### config.mk
export PLATFORM = ihp-sg13g2
export DESIGN_NAME = fifo_rd_arbiter
export DESIGN_NICKNAME = d
export VERILOG_FILES = /design/src/rtl/fifo_rd_pkg.sv /design/src/rtl/fifo_rr_pick.sv /design/src/rtl/fifo_rd_arbiter.sv
export SDC_FILE = /design/constraint.sdc
export NUM_CORES = 1
export LEC_CHECK = 0
export BUFFER_PORTS_ARGS = -buffer_cell sg13g2_buf_2
export CAP_MARGIN = 30
export CORE_MARGIN = 24
export CORE_UTILIZATION = 49
export DETAILED_ROUTE_END_ITERATION = 12
export PLACE_DENSITY = 0.93
export SLEW_MARGIN = 15
export SYNTH_ARGS = -nofsm -noshare
export SYNTH_HDL_FRONTEND = slang
export SYNTH_HIERARCHICAL = 1
export SYNTH_SLANG_ARGS = --single-unit
### constraint.sdc
create_clock -name r_clk -period 1.2 [get_ports r_clk]
set_input_delay 0.24 -clock r_clk [delete_from_list [all_inputs] [get_ports r_clk]]
set_output_delay 0.24 -clock r_clk [all_outputs]
set_load 0.1 [all_outputs]
### src/rtl/fifo_rd_pkg.sv
// Shared types and helpers for the FIFO read-side arbiter.
package fifo_rd_pkg;

    // Arbiter FSM: IDLE arbitrates for one cycle, BURST pops the granted source.
    typedef enum logic [0:0] {
        IDLE  = 1'b0,
        BURST = 1'b1
    } rd_state_e;

    // Width needed to index n sources; never narrower than one bit.
    function automatic int src_idx_width(input int n);
        return (n > 1) ? $clog2(n) : 1;
    endfunction

endpackage

### src/rtl/fifo_rr_pick.sv
// Combinational round-robin picker: first requester after last_grant, with wrap.
module fifo_rr_pick
    import fifo_rd_pkg::*;
#(
    parameter int NUM_SRC = 4,
    parameter int SRC_W   = src_idx_width(NUM_SRC)
) (
    input  logic [NUM_SRC-1:0] req,
    input  logic [SRC_W-1:0]   last_grant,
    output logic               pick_valid,
    output logic [SRC_W-1:0]   pick_idx
);

    // Scan last_grant+1 .. last_grant+NUM_SRC (mod NUM_SRC); keep the first hit.
    always_comb begin : pick_scan
        logic [SRC_W-1:0] cand_idx_s;
        logic             hit_s;
        pick_valid = 1'b0;
        pick_idx   = {SRC_W{1'b0}};
        cand_idx_s = {SRC_W{1'b0}};
        hit_s      = 1'b0;
        for (int k = 1; k <= NUM_SRC; k++) begin
            cand_idx_s = SRC_W'((int'(last_grant) + k) % NUM_SRC);
            hit_s      = !pick_valid && req[cand_idx_s];
            pick_idx   = hit_s ? cand_idx_s : pick_idx;
            pick_valid = pick_valid | hit_s;
        end
    end

endmodule

### src/rtl/fifo_rd_arbiter.sv
// Read-side scheduler: drains several FIFO read ports into one valid/ready
// stream, round-robin with a bounded burst per grant and a one-entry output stage.
module fifo_rd_arbiter
    import fifo_rd_pkg::*;
#(
    parameter int NUM_SRC    = 4,
    parameter int DATA_WIDTH = 8,
    parameter int BURST_MAX  = 4,
    parameter int SRC_W      = src_idx_width(NUM_SRC),
    parameter int CNT_W      = $clog2(BURST_MAX + 1)
) (
    input  logic                          r_clk,
    input  logic                          r_rst,
    input  logic [NUM_SRC-1:0]            src_empty,
    input  logic [NUM_SRC*DATA_WIDTH-1:0] src_rdata,
    output logic [NUM_SRC-1:0]            src_rinc,
    output logic                          m_valid,
    input  logic                          m_ready,
    output logic [DATA_WIDTH-1:0]         m_data,
    output logic [SRC_W-1:0]              m_src
);

    rd_state_e             state_r;
    logic [SRC_W-1:0]      grant_r;
    logic [SRC_W-1:0]      last_grant_r;
    logic [CNT_W-1:0]      burst_cnt_r;

    logic                  can_load_s;
    logic                  grant_empty_s;
    logic                  pop_s;
    logic [CNT_W-1:0]      cnt_next_s;
    logic                  pick_valid_s;
    logic [SRC_W-1:0]      pick_idx_s;
    logic [DATA_WIDTH-1:0] head_data_s;

    fifo_rr_pick #(
        .NUM_SRC (NUM_SRC),
        .SRC_W   (SRC_W)
    ) u_pick (
        .req        (~src_empty),
        .last_grant (last_grant_r),
        .pick_valid (pick_valid_s),
        .pick_idx   (pick_idx_s)
    );

    // Pop qualification: the output stage can take a word and the granted FIFO holds one.
    always_comb begin
        can_load_s    = !m_valid || m_ready;
        grant_empty_s = src_empty[grant_r];
        pop_s         = (state_r == BURST) && !grant_empty_s && can_load_s;
        cnt_next_s    = burst_cnt_r + CNT_W'(1);
    end

    // Head-of-FIFO word of the granted source; only ever feeds the output register.
    always_comb begin
        head_data_s = {DATA_WIDTH{1'b0}};
        for (int i = 0; i < NUM_SRC; i++) begin
            head_data_s = (grant_r == SRC_W'(i)) ? src_rdata[i*DATA_WIDTH +: DATA_WIDTH]
                                                 : head_data_s;
        end
    end

    // One-hot pop strobe to the granted source; zero whenever no pop is allowed.
    always_comb begin
        src_rinc = {NUM_SRC{1'b0}};
        if (pop_s) begin
            src_rinc[grant_r] = 1'b1;
        end else begin
            src_rinc = {NUM_SRC{1'b0}};
        end
    end

    // Arbitration FSM: grant, burst counter and round-robin pointer.
    always_ff @(posedge r_clk or negedge r_rst) begin
        if (!r_rst) begin
            state_r      <= IDLE;
            grant_r      <= {SRC_W{1'b0}};
            last_grant_r <= SRC_W'(NUM_SRC - 1);
            burst_cnt_r  <= {CNT_W{1'b0}};
        end else begin
            case (state_r)
                IDLE: begin
                    if (pick_valid_s) begin
                        grant_r     <= pick_idx_s;
                        burst_cnt_r <= {CNT_W{1'b0}};
                        state_r     <= BURST;
                    end else begin
                        state_r     <= IDLE;
                    end
                end
                BURST: begin
                    if (pop_s) begin
                        burst_cnt_r <= cnt_next_s;
                        if (cnt_next_s == CNT_W'(BURST_MAX)) begin
                            state_r      <= IDLE;
                            last_grant_r <= grant_r;
                        end else begin
                            state_r      <= BURST;
                        end
                    end else if (grant_empty_s) begin
                        // Source drained before the burst limit: hand the turn on.
                        state_r      <= IDLE;
                        last_grant_r <= grant_r;
                    end else begin
                        // Waiting on backpressure; keep the grant.
                        state_r      <= BURST;
                    end
                end
                default: begin
                    state_r      <= IDLE;
                    last_grant_r <= grant_r;
                end
            endcase
        end
    end

    // Output stage: load on pop (replacing an accepted word), clear when taken with no refill.
    always_ff @(posedge r_clk or negedge r_rst) begin
        if (!r_rst) begin
            m_valid <= 1'b0;
            m_data  <= {DATA_WIDTH{1'b0}};
            m_src   <= {SRC_W{1'b0}};
        end else begin
            if (pop_s) begin
                m_valid <= 1'b1;
                m_data  <= head_data_s;
                m_src   <= grant_r;
            end else if (m_ready) begin
                m_valid <= 1'b0;
            end else begin
                m_valid <= m_valid;
            end
        end
    end

endmodule
==> results of run 1 <==
==> power by group <==
group | switching, mW | internal [mW] | total [mW]
Clock | 0.147 | 0.104 | 0.251
Combinational | 1.28 | 0.881 | 2.16
Sequential | 0.128 | 1.28 | 1.41
Total | 1.55 | 2.26 | 3.82
==> placed cells by master, fill, tap and decap left out, drive strengths merged <==
cell and n:
a21oi 2, nand3 1, mux2 12, or4 2, o21ai 10, nor2b 3, or2 1, a22oi 1
dfrbpq 19, mux4 9, a221oi 1, nand3b 1, a21o 1, nor4 2, xnor2 1, nand2 6
nor3 5, buf 76, nor2 3, nand2b 2, inv 15
==> layout make-up <==
cell class	count	share of cell area
multi-input cells	63	0.3525
flip-flops and latches	19	0.3282
repair buffers	69	0.2696
inverters	14	0.02677
clock buffers	7	0.02103
clock inverters	1	0.001912
==> sequential cells by signal, summed over array words and instances, names as in the netlist <==
register / flops
burst_cnt_r: 3
state_r: 1
m_data: 8
m_valid: 1
m_src: 2
grant_r: 2
last_grant_r: 2
==> kinds of logic after synthesis <==
family / synth area share
xor gates and xnor gates: 0.007105
DFF: 0.4556
muxes: 0.2744
buffers and inverters: 0.07105
and+or+nand+nor: 0.1199
AOI/OAI and AO/OA: 0.07192
==> per-stage QoR <==
| stage | instance area (sq um) | util | hold slack, ns | cells | worst slack, ns |
|---|---|---|---|---|---|
| floorplan | 2101 | - | 0.2709 | 101 | -0.2086 |
| global placement | 2743 | 0.7052 | 0.2893 | 163 | 0.001406 |
| detailed placement | 2743 | 0.7052 | 0.3001 | 163 | -0.01754 |
| CTS | 2818 | 0.7243 | 0.2408 | 172 | -0.1475 |
| global route | 2847 | 0.7318 | 0.2277 | 173 | -0.2323 |
| finish | 2847 | 0.7318 | 0.2460 | 173 | -0.1419 |
==> metal layers <==
metal	track usage	vias to the layer above
Metal1	-	529
Metal2	0.1590	473
Metal3	0.08952	26
Metal4	0	0
Metal5	0	-
==> path summary, 6_finish.rpt <==
kind,start,end,slack (ns),cells past startpoint
max in group asynchronous,r_rst,burst_cnt_r[0],0.65,2
hold reg to reg,m_src[0],m_src[0],0.32,2
setup / recovery,grant_r[0],src_rinc[1],-0.14,5
hold / removal,r_rst,m_data[5],0.25,1
min in group r_clk,m_src[0],m_src[0],0.32,2
setup reg to reg,grant_r[0],m_data[5],0.05,4
==> timing repair <==
action | in CTS | in global routing
gates cloned | 0 | 0
gates resized for setup | 1 | 4
pin swaps | 2 | 2
setup buffers | 1 | 2
setup endpoints to repair | 4 | 14
==> results_tabular.tex, run 1 <==
\begin{tabular}{lr}
\hline
Metric & Value \\
\hline
\multicolumn{2}{l}{\textbf{STA}} \\
\quad Final Hold Fails & 0 \\
\quad Pins over their fanout limit & 0 \\
\quad Worst Skew & between 0.01 and 0.015 ns \\
\quad Post-layout min period & $\sim$1.3 ns \\
\quad Final setup TNS & -0.2823 ns \\
\quad Total setup violations reported at the end of the flow & 2 \\
\quad Relative slew margins & 0.8816 \\
\quad Total count of max-transition violations in the final report & 0 \\
\quad Setup repair after global routing missed its margin & yes \\
\quad Actual transition at the worst max-transition pin & about 0.30 ns \\
\quad Highest attainable clock frequency & approximately 750 MHz \\
\quad Slack of the critical path & -0.1419 ns \\
\quad Post-route fraction of the period consumed by the critical path & 1.118 \\
\multicolumn{2}{l}{\textbf{Synthesis}} \\
\quad Most repeated cell in the gate-level netlist after synthesis & dfrbpq\_1 \\
\quad Ranking of synthesized cells by instance count & dfrbpq\_1, inv\_1, mux2\_1 \\
\quad Post-synth net total & between 100 and 150 \\
\quad Mean cell area of the mapped netlist & slightly above 20 sq um \\
\quad Distinct cell type count of the synthesized netlist & 23 \\
\quad Netlist area before placement & $\sim$2000 sq um \\
\quad Warning count from the yosys run & 4 \\
\quad Fraction of synthesized cell area taken by the top area cell type & 0.4556 \\
\quad Post-synth top area cell & dfrbpq\_1 \\
\quad Cells after Synth & slightly above 100 \\
\quad Post-synthesis sequential element count & 19 \\
\quad Leading cell types by total area after synthesis & dfrbpq\_1, mux4\_1, mux2\_1, o21ai\_1, inv\_1 \\
\quad Sequential area share after synthesis & 0.4556 \\
\quad Dominant synthesized flop cell & dfrbpq\_1 \\
\multicolumn{2}{l}{\textbf{Layout}} \\
\quad Combined area of the multi-input logic cells & 1003 sq um \\
\quad Layout overhead on the synthesized area & 39.34\% \\
\quad Share of cells above drive strength 1 & 0.4046 \\
\quad Number of antenna cells inserted & 0 \\
\quad Number of fill cells & 150 \\
\quad Layout Nets & approximately 210 \\
\quad Combined flip-flop and latch cell area & 934.4 sq um \\
\multicolumn{2}{l}{\textbf{Route}} \\
\quad Total wire length & about 5500 um \\
\quad Post-detailed-route via-to-cell ratio & 5.942 \\
\quad Uppermost routed layer & Metal4 \\
\quad Post-detailed-route DRC marker count & 0 \\
\quad Number of design-rule violations left by the first detailed-router iteration & between 90 and 100 \\
\quad Routed wire per std cell & about 32 um \\
\quad Routed length on Metal3 & 2423 um \\
\quad Routed Antenna Nets & 0 \\
\quad DRT Metal2 WL & about 3000 um \\
\quad Via count & 1028 \\
\quad Sum of Metal4 wire segment lengths after detailed routing & a little over 100 um \\
\quad Number of search-and-repair iterations in the first detailed-routing pass & 4 \\
\multicolumn{2}{l}{\textbf{Clock network}} \\
\quad Buffer levels on the longest clock path & 2 \\
\quad Hold-fix buffers, CTS & 0 \\
\quad Clock Tree Root & buf\_2 \\
\quad Clock tree from TritonCTS & built \\
\quad Number of buffers inserted during clock tree synthesis & 5 \\
\quad Depth of the CTS H-tree & 2 \\
\quad Clock Sinks & 19 \\
\quad Clock slew seen by the registers of the worst setup and hold paths & roughly 0.06 ns \\
\quad Clock latency reported for the late side of the worst-skew pair & approximately 0.20 ns \\
\multicolumn{2}{l}{\textbf{Die}} \\
\quad Die outline width & approximately 110 um \\
\quad Number of ports placed on the die boundary & 54 \\
\quad DIE AREA & approximately 13000 sq um \\
\quad Initial cell density of the core & 0.5252 \\
\quad Vert. Die Dim & $\sim$110 um \\
\quad Well-Tap Cells & 0 \\
\quad Row Count & 16 \\
\quad Core footprint & approximately 3900 sq um \\
\multicolumn{2}{l}{\textbf{Critical path}} \\
\quad Worst stage delay on the critical path & about 0.26 ns \\
\quad Critical path capture point type & output pin \\
\quad CP bufs+invs & 1 \\
\quad Data required time at the worst endpoint & between 0.9 and 1 ns \\
\quad Critical path cell sequence & mux4\_1 -> nor3\_2 -> nand2\_2 -> nor2\_2 -> buf\_16 \\
\quad Worst Setup Start Kind & register \\
\quad Worst Setup Path Type & reg2out \\
\quad Slowest stage cell, crit path & mux4\_1 \\
\quad Arrival time of the worst setup path & around 1.1 ns \\
\quad Dominant delay contributor by cell family on the critical path & simple AND/OR/NAND/NOR gates \\
\quad CP Max Fanout & 3 \\
\multicolumn{2}{l}{\textbf{Worst hold path}} \\
\quad Worst Hold Class & in2async \\
\multicolumn{2}{l}{\textbf{Global route}} \\
\quad Largest net degree at the start of global routing & 9 \\
\quad Via count of the first global-routing pass & 1055 \\
\quad GRT Residual Overflow & 0 \\
\quad Number of antenna violations at the first check in global routing & 0 \\
\quad GR Util All Layers & 0.06004 \\
\quad Global-route wire length before repair & 8078 um \\
\multicolumn{2}{l}{\textbf{Placement}} \\
\quad HPWL Detailed & 4550 um \\
\quad IO Port Bufs & 53 \\
\quad Placer congestion estimate & about 0.6 \\
\multicolumn{2}{l}{\textbf{Power}} \\
\quad Total power of the final layout & $\sim$3.8 mW \\
\quad Worst IR Drop VDD & around 14000 uV \\
\quad Leakage dissipation & around 93 nW \\
\quad Power per Cell Area & approximately 1300 nW/um\^{}2 \\
\multicolumn{2}{l}{\textbf{Run status}} \\
\quad Outcome & complete, but fails checks \\
\quad Violated checks & setup timing \\
\multicolumn{2}{l}{\textbf{Run}} \\
\quad Max Cap Violations & 0 \\
\hline
\end{tabular}
Power figures use the tool's default switching activity.
==> run 2, diff against run 1 <==
- CORE_UTILIZATION: 49 -> 30
- PLACE_DENSITY: 0.93 -> 0.66
==> run 2 against run 1 <==
- the run still ends with setup timing unresolved
- via count down 1.9%
- routed wire length shrank 6.5%
- first-iteration DRC count shrank 58%
- die area is 34% higher
- sequential cell count stayed put
- fmax is 2.5% higher
==> results_tabular.tex, run 2 (synthesis results as in run 1) <==
\begin{tabular}{lr}
\hline
Metric & Value \\
\hline
\multicolumn{2}{l}{\textbf{Run status}} \\
\quad Outcome & complete, but fails checks \\
\quad Violated checks & setup timing \\
\multicolumn{2}{l}{\textbf{Placement}} \\
\quad Pre-CTS setup slack & -0.03854 ns (-0.02100 ns) \\
\quad HPWL Detailed & 4370 um (-4.0\%) \\
\quad IO Port Bufs & 53 (unchanged) \\
\quad Placer congestion estimate & 0.6403 (+7.0\%) \\
\quad Cell count after placement & 167 (+2.5\%) \\
\quad Instance area after placement & 2698 sq um (-1.7\%) \\
\multicolumn{2}{l}{\textbf{Global route}} \\
\quad Most heavily used metal layer in global routing & Metal2 \\
\quad Number of antenna violations at the first check in global routing & 0 (unchanged) \\
\quad Global Route Metal3 Usage & 0.07411 (-0.01541) \\
\quad Global-route Metal2 utilization & 0.09171 (-0.06730) \\
\quad Via count of the first global-routing pass & 1044 (-1.0\%) \\
\quad GR Util All Layers & 0.04104 (-0.01900) \\
\quad Global-route wire length before repair & 7596 um (-6.0\%) \\
\quad Metal4 global-route usage & 0 (unchanged) \\
\quad GRT Residual Overflow & 0 (unchanged) \\
\quad Largest net degree at the start of global routing & 9 (unchanged) \\
\multicolumn{2}{l}{\textbf{STA}} \\
\quad Slack of the critical path & -0.1086 ns (+0.03333 ns) \\
\quad Setup repair after global routing missed its margin & yes \\
\quad Worst Skew & 0.005481 ns (-0.005160 ns) \\
\quad Total count of max-transition violations in the final report & 0 (unchanged) \\
\quad Post-route fraction of the period consumed by the critical path & 1.090 (-0.02778) \\
\quad Post-layout min period & 1.309 ns (-0.03333 ns) \\
\quad Total setup violations reported at the end of the flow & 2 (unchanged) \\
\quad Relative slew margins & 0.8917 (+0.01009) \\
\quad Final Hold Fails & 0 (unchanged) \\
\quad Highest attainable clock frequency & 764.2 MHz (+2.5\%) \\
\quad Actual transition at the worst max-transition pin & 0.2716 ns (-0.02531 ns) \\
\quad Pins over their fanout limit & 0 (unchanged) \\
\multicolumn{2}{l}{\textbf{Layout}} \\
\quad Leading cell type in the layout, fill and taps excluded & buf\_2 \\
\quad Final instance count without filler cells & 176 (+1.7\%) \\
\quad Finished layout cell area & 2812 sq um (-1.2\%) \\
\quad Layout Nets & 214 (+1.4\%) \\
\quad Final core utilization & 0.4316 (-0.3002) \\
\quad Largest registers in the final layout & m\_data (8), burst\_cnt\_r (3) \\
\quad Number of antenna cells inserted & 0 (unchanged) \\
\quad Flip-flop count of the largest register, all copies and words added & 8 (unchanged) \\
\quad Share of cells above drive strength 1 & 0.3920 (-0.01258) \\
\quad Top reg by flops & m\_data \\
\quad Layout overhead on the synthesized area & 37.66\% \\
\quad Number of fill cells & 386 (+160\%) \\
\quad Commonest non-fill, non-tap cells in the layout & buf\_2, buf\_1, dfrbpq\_1 \\
\multicolumn{2}{l}{\textbf{Critical path}} \\
\quad Arrival time of the worst setup path & 1.07 ns (-0.03 ns) \\
\quad Number of cells on the worst reg-to-reg path & 5 (+1) \\
\quad Data required time at the worst endpoint & 0.96 ns (about the same) \\
\quad Worst Setup Path Type & reg2out \\
\quad CP Max Fanout & 3 (unchanged) \\
\quad R2R Setup Slk & 0.09 ns (+0.04 ns) \\
\quad Worst Setup Start Kind & register \\
\quad Reg-to-reg critical path startpoint & grant\_r[0] \\
\quad Capture instance of the worst register-to-register path & m\_data[7] \\
\quad Critical path capture point type & output pin \\
\multicolumn{2}{l}{\textbf{Die}} \\
\quad Initial cell density of the core & 0.3136 (-0.2116) \\
\quad Well-Tap Cells & 0 (unchanged) \\
\quad Number of ports placed on the die boundary & 54 (unchanged) \\
\quad DIE AREA & 17040 sq um (+34\%) \\
\quad Core footprint & 6516 sq um (+67\%) \\
\quad Die outline width & 130.5 um (+16\%) \\
\quad Vert. Die Dim & 130.5 um (+16\%) \\
\quad Row Count & 21 (+5) \\
\multicolumn{2}{l}{\textbf{Clock network}} \\
\quad Clock slew seen by the registers of the worst setup and hold paths & 0.04 ns (-0.02 ns) \\
\quad Clock Tree Root & buf\_4 \\
\quad Buffer levels on the longest clock path & 2 (unchanged) \\
\quad Clock tree from TritonCTS & built \\
\quad Clock latency reported for the late side of the worst-skew pair & 0.19 ns (about the same) \\
\quad Clock Sinks & 19 (unchanged) \\
\quad Number of buffers inserted during clock tree synthesis & 5 (unchanged) \\
\quad Depth of the CTS H-tree & 2 (unchanged) \\
\multicolumn{2}{l}{\textbf{Power}} \\
\quad Power per Cell Area & 1345 nW/um\^{}2 (+0.31\%) \\
\quad Total power of the final layout & 3.783 mW (-0.91\%) \\
\quad Leakage dissipation & 251.2 nW (+170\%) \\
\quad Worst IR Drop VDD & 10010 uV (-27\%) \\
\multicolumn{2}{l}{\textbf{Route}} \\
\quad Number of search-and-repair iterations in the first detailed-routing pass & 2 (-2) \\
\quad Number of design-rule violations left by the first detailed-router iteration & 41 (-58\%) \\
\quad Post-detailed-route DRC marker count & 0 (unchanged) \\
\quad Routed Antenna Nets & 0 (unchanged) \\
\quad Post-detailed-route via-to-cell ratio & 5.727 (-3.6\%) \\
\quad Routed wire per std cell & 29.12 um (-8.1\%) \\
\quad Total wire length & 5125 um (-6.5\%) \\
\quad Via count & 1008 (-1.9\%) \\
\multicolumn{2}{l}{\textbf{Worst hold path}} \\
\quad Worst Hold Class & in2async \\
\multicolumn{2}{l}{\textbf{Run}} \\
\quad Max Cap Violations & 0 (unchanged) \\
\hline
\end{tabular}
[run 2: cell type report]
| type | instances | area, sq um | area share |
|---|---|---|---|
| clock buffers | 7 | 87.09 | 0.03097 |
| clock inverters | 1 | 5.443 | 0.001935 |
| inverters | 14 | 76.20 | 0.02710 |
| multi-input cells | 63 | 1003 | 0.3568 |
| flip-flops and latches | 19 | 934.4 | 0.3323 |
| repair buffers | 72 | 705.8 | 0.2510 |
[run 2: power breakdown]
group | internal (mW) | switching (mW)
Clock | 0.174 | 0.138
Combinational | 0.819 | 1.26
Sequential | 1.28 | 0.112
[run 2: per-stage QoR]
| stage | hold slack [ns] | TNS, ns |
|---|---|---|
| finish | 0.2455 | -0.2107 |
| global route | 0.2382 | -0.3652 |
| CTS | 0.2434 | -0.2599 |
| detailed placement | 0.2964 | -0.3210 |
| global placement | 0.2928 | -0.02612 |
| floorplan | 0.2709 | -0.7760 |
[run 2: worst max-delay path by stage]
stage | from | endpoint | cells past startpoint
2_1_floorplan | grant_r[0] | src_rinc[1] | 5
3_3_place_gp | src_empty[3] | src_rinc[1] | 6
3_5_place_dp | src_empty[3] | m_data[6] | 6
4_1_cts | grant_r[0] | src_rinc[1] | 5
5_1_grt | grant_r[0] | src_rinc[3] | 5
6_report | grant_r[0] | src_rinc[1] | 5
[run 2: layer usage]
| metal | routed length, um | part of all wire |
|---|---|---|
| Metal2 | 2438 | 0.48 |
| Metal3 | 2673 | 0.52 |
| Metal4 | 13 | 0.0025 |
| Metal5 | 0 | 0 |
[run 2: timing repair]
action | CTS | global route
resized for setup | 1 | 3
hold buffers | 0 | 0
setup buffers | 1 | 0
pin swaps | 2 | 0
endpoints found under the setup margin | 2 | 8
[run 2: worst max-delay path: stages, from the launching register on]
cell      delay, ns
dfrbpq_2       0.20
mux4_1         0.26
nor3_2         0.10
nand2_2        0.10
nor2_2         0.11
buf_16         0.12
==> run 3, diff against run 2 <==
- CORE_MARGIN: 24 -> 20
- SETUP_SLACK_MARGIN: default -> 0.3
- TNS_END_PERCENT: default -> 1
==> run 3 against run 2 <==
- the flow still finishes with violations (setup timing)
- cell count grew 0.57%
- core utilization is 1.6 points higher
- sequential share of layout area decreased by 1.2 points
- critical path type unchanged
==> results_tabular.tex, run 3 (synthesis results as in run 1) <==
\begin{tabular}{lr}
\hline
Metric & Value \\
\hline
\multicolumn{2}{l}{\textbf{Run status}} \\
\quad Outcome & complete, but fails checks \\
\quad Violated checks & setup timing \\
\multicolumn{2}{l}{\textbf{STA}} \\
\quad Final worst hold slack & 0.2747 ns (+0.02914 ns) \\
\quad Post-layout min period & 1.321 ns (+0.01229 ns) \\
\quad Slack of the critical path & -0.1208 ns (-0.01229 ns) \\
\quad Actual transition at the worst max-transition pin & 0.3006 ns (+0.02896 ns) \\
\quad Total setup violations reported at the end of the flow & 12 (+10) \\
\quad Highest attainable clock frequency & 757.1 MHz (-0.93\%) \\
\quad Total count of max-transition violations in the final report & 0 (unchanged) \\
\quad Pins over their fanout limit & 0 (unchanged) \\
\quad Setup repair after global routing missed its margin & yes \\
\quad Final Hold Fails & 0 (unchanged) \\
\quad Relative slew margins & 0.8801 (-0.01155) \\
\quad Post-route fraction of the period consumed by the critical path & 1.101 (+0.01024) \\
\quad Worst Skew & 0.006978 ns (+0.001498 ns) \\
\quad Final setup TNS & -0.4066 ns (-0.1958 ns) \\
\multicolumn{2}{l}{\textbf{Die}} \\
\quad Core footprint & 6516 sq um (unchanged) \\
\quad Number of ports placed on the die boundary & 54 (unchanged) \\
\quad Initial cell density of the core & 0.3136 (unchanged) \\
\quad Well-Tap Cells & 0 (unchanged) \\
\quad Row Count & 21 (unchanged) \\
\quad Vert. Die Dim & 122.5 um (-6.1\%) \\
\quad Die outline width & 122.5 um (-6.1\%) \\
\quad DIE AREA & 15010 sq um (-12\%) \\
\multicolumn{2}{l}{\textbf{Clock network}} \\
\quad Number of buffers inserted during clock tree synthesis & 5 (unchanged) \\
\quad Clock latency reported for the late side of the worst-skew pair & 0.19 ns (about the same) \\
\quad Clock tree from TritonCTS & built \\
\quad Depth of the CTS H-tree & 2 (unchanged) \\
\quad Hold-fix buffers, CTS & 0 (unchanged) \\
\quad Clock Tree Root & buf\_4 \\
\quad Clock Sinks & 19 (unchanged) \\
\quad Buffer levels on the longest clock path & 2 (unchanged) \\
\quad Clock slew seen by the registers of the worst setup and hold paths & 0.04 ns (about the same) \\
\multicolumn{2}{l}{\textbf{Global route}} \\
\quad Via count of the first global-routing pass & 1110 (+6.3\%) \\
\quad GRT Residual Overflow & 0 (unchanged) \\
\quad GR Util All Layers & 0.04754 (+0.006508) \\
\quad Largest net degree at the start of global routing & 9 (unchanged) \\
\quad Global-route wire length before repair & 7876 um (+3.7\%) \\
\quad Number of antenna violations at the first check in global routing & 0 (unchanged) \\
\multicolumn{2}{l}{\textbf{Critical path}} \\
\quad Worst Setup Path Type & reg2out \\
\quad Slowest stage cell, crit path & mux4\_1 \\
\quad Worst Setup Start Kind & register \\
\quad Reg-to-reg critical path startpoint & grant\_r[0] \\
\quad CP bufs+invs & 1 (unchanged) \\
\quad R2R Setup Slk & -0.03 ns (-0.12 ns) \\
\quad CP Max Fanout & 3 (unchanged) \\
\quad Critical path capture point type & output pin \\
\quad Number of cells on the worst reg-to-reg path & 8 (+3) \\
\quad Data required time at the worst endpoint & 0.96 ns (about the same) \\
\quad Arrival time of the worst setup path & 1.08 ns (about the same) \\
\quad Dominant delay contributor by cell family on the critical path & simple AND/OR/NAND/NOR gates \\
\quad Capture instance of the worst register-to-register path & m\_data[4] \\
\quad Worst stage delay on the critical path & 0.26 ns (about the same) \\
\quad Critical path cell sequence & mux4\_1 -> nor3\_2 -> nand2\_2 -> nor2\_2 -> buf\_16 \\
\multicolumn{2}{l}{\textbf{Power}} \\
\quad Leakage dissipation & 248.1 nW (-1.2\%) \\
\quad Worst IR Drop VDD & 4787 uV (-52\%) \\
\quad Power per Cell Area & 1328 nW/um\^{}2 (-1.2\%) \\
\quad Total power of the final layout & 3.871 mW (+2.3\%) \\
\multicolumn{2}{l}{\textbf{Route}} \\
\quad Sum of Metal4 wire segment lengths after detailed routing & 66 um (+410\%) \\
\quad Post-detailed-route DRC marker count & 0 (unchanged) \\
\quad Routed length on Metal3 & 2513 um (-6.0\%) \\
\quad Routed wire per std cell & 29.14 um (about the same) \\
\quad Routed Antenna Nets & 0 (unchanged) \\
\quad Post-detailed-route via-to-cell ratio & 5.802 (+1.3\%) \\
\quad DRT Metal2 WL & 2578 um (+5.7\%) \\
\quad Number of design-rule violations left by the first detailed-router iteration & 60 (+46\%) \\
\quad Total wire length & 5157 um (+0.62\%) \\
\quad Number of search-and-repair iterations in the first detailed-routing pass & 4 (+2) \\
\quad Via count & 1027 (+1.9\%) \\
\multicolumn{2}{l}{\textbf{Layout}} \\
\quad Layout overhead on the synthesized area & 42.63\% \\
\quad Commonest non-fill, non-tap cells in the layout & buf\_2, dfrbpq\_1, buf\_1 \\
\quad Finished layout cell area & 2914 sq um (+3.6\%) \\
\quad Top reg by flops & m\_data \\
\quad Number of fill cells & 387 (+0.26\%) \\
\quad Layout Nets & 215 (+0.47\%) \\
\quad Share of cells above drive strength 1 & 0.4463 (+0.05428) \\
\quad Flip-flop count of the largest register, all copies and words added & 8 (unchanged) \\
\quad Final instance count without filler cells & 177 (+0.57\%) \\
\quad Final core utilization & 0.4472 (+0.01559) \\
\quad Largest registers in the final layout & m\_data (8), burst\_cnt\_r (3) \\
\quad Number of antenna cells inserted & 0 (unchanged) \\
\quad Leading cell type in the layout, fill and taps excluded & buf\_2 \\
\multicolumn{2}{l}{\textbf{Placement}} \\
\quad HPWL Detailed & 4394 um (+0.56\%) \\
\quad Placer congestion estimate & 0.6426 (+0.36\%) \\
\quad Instance area after placement & 2689 sq um (-0.34\%) \\
\quad IO Port Bufs & 53 (unchanged) \\
\quad Pre-CTS setup slack & -0.04635 ns (-0.007808 ns) \\
\quad Cell count after placement & 166 (-0.60\%) \\
\multicolumn{2}{l}{\textbf{Worst hold path}} \\
\quad Worst Hold Class & in2async \\
\multicolumn{2}{l}{\textbf{Run}} \\
\quad Max Cap Violations & 0 (unchanged) \\
\hline
\end{tabular}
## run 3: cell types whose count changed in the layout (fill, tap and decap cells not counted)
| cell | previous run | this run |
|---|---|---|
| buf_2 | 51 | 54 |
| inv_1 | 15 | 12 |
| buf_8 | 0 | 6 |
| buf_1 | 19 | 13 |
| inv_2 | 0 | 3 |
| buf_4 | 7 | 5 |
## run 3: worst reg2reg max path: stages, from the launching register on
cell	delay [ns]
dfrbpq_2	0.20
mux4_1	0.26
nor3_2	0.10
buf_1	0.10
buf_1	0.06
buf_1	0.06
buf_2	0.08
buf_8	0.09
mux2_1	0.16
## run 3: where the power goes
group | internal [mW] | switching (mW)
Clock | 0.174 | 0.146
Combinational | 0.882 | 1.27
Sequential | 1.28 | 0.113
Total | 2.34 | 1.53
## run 3: worst max-delay path by stage
stage / start / to / slack [ns] / cells past startpoint
floorplan: grant_r[0] / src_rinc[1] / -0.22 / 5
global placement: src_empty[3] / src_rinc[1] / -0.03 / 6
detailed placement: src_empty[2] / src_rinc[1] / -0.05 / 6
CTS: grant_r[0] / src_rinc[1] / -0.15 / 5
global route: grant_r[0] / src_rinc[1] / -0.20 / 5
finish: grant_r[0] / src_rinc[1] / -0.12 / 5
## run 3: cell type report
class / count / area [sq um] / area share
multi-input combinational: 63 / 1003 / 0.3443
sequential: 19 / 934.4 / 0.3207
timing repair buffer: 73 / 802.0 / 0.2752
clock buffer: 7 / 87.09 / 0.02989
inverter: 14 / 81.65 / 0.02802
clock inverter: 1 / 5.443 / 0.001868
## run 3: timing repair
item | in CTS | in global routing
resized for setup | 10 | 11
endpoints found under the setup margin | 20 | 22
setup buffers | 3 | 0
pin swaps | 4 | 5
## run 3: per-layer routing
layer	up-vias	part of all wire	track usage
Metal5	-	0	0
Metal4	0	0.013	0
Metal2	478	0.50	0.1143
Metal1	539	-	-
Metal3	10	0.49	0.07990
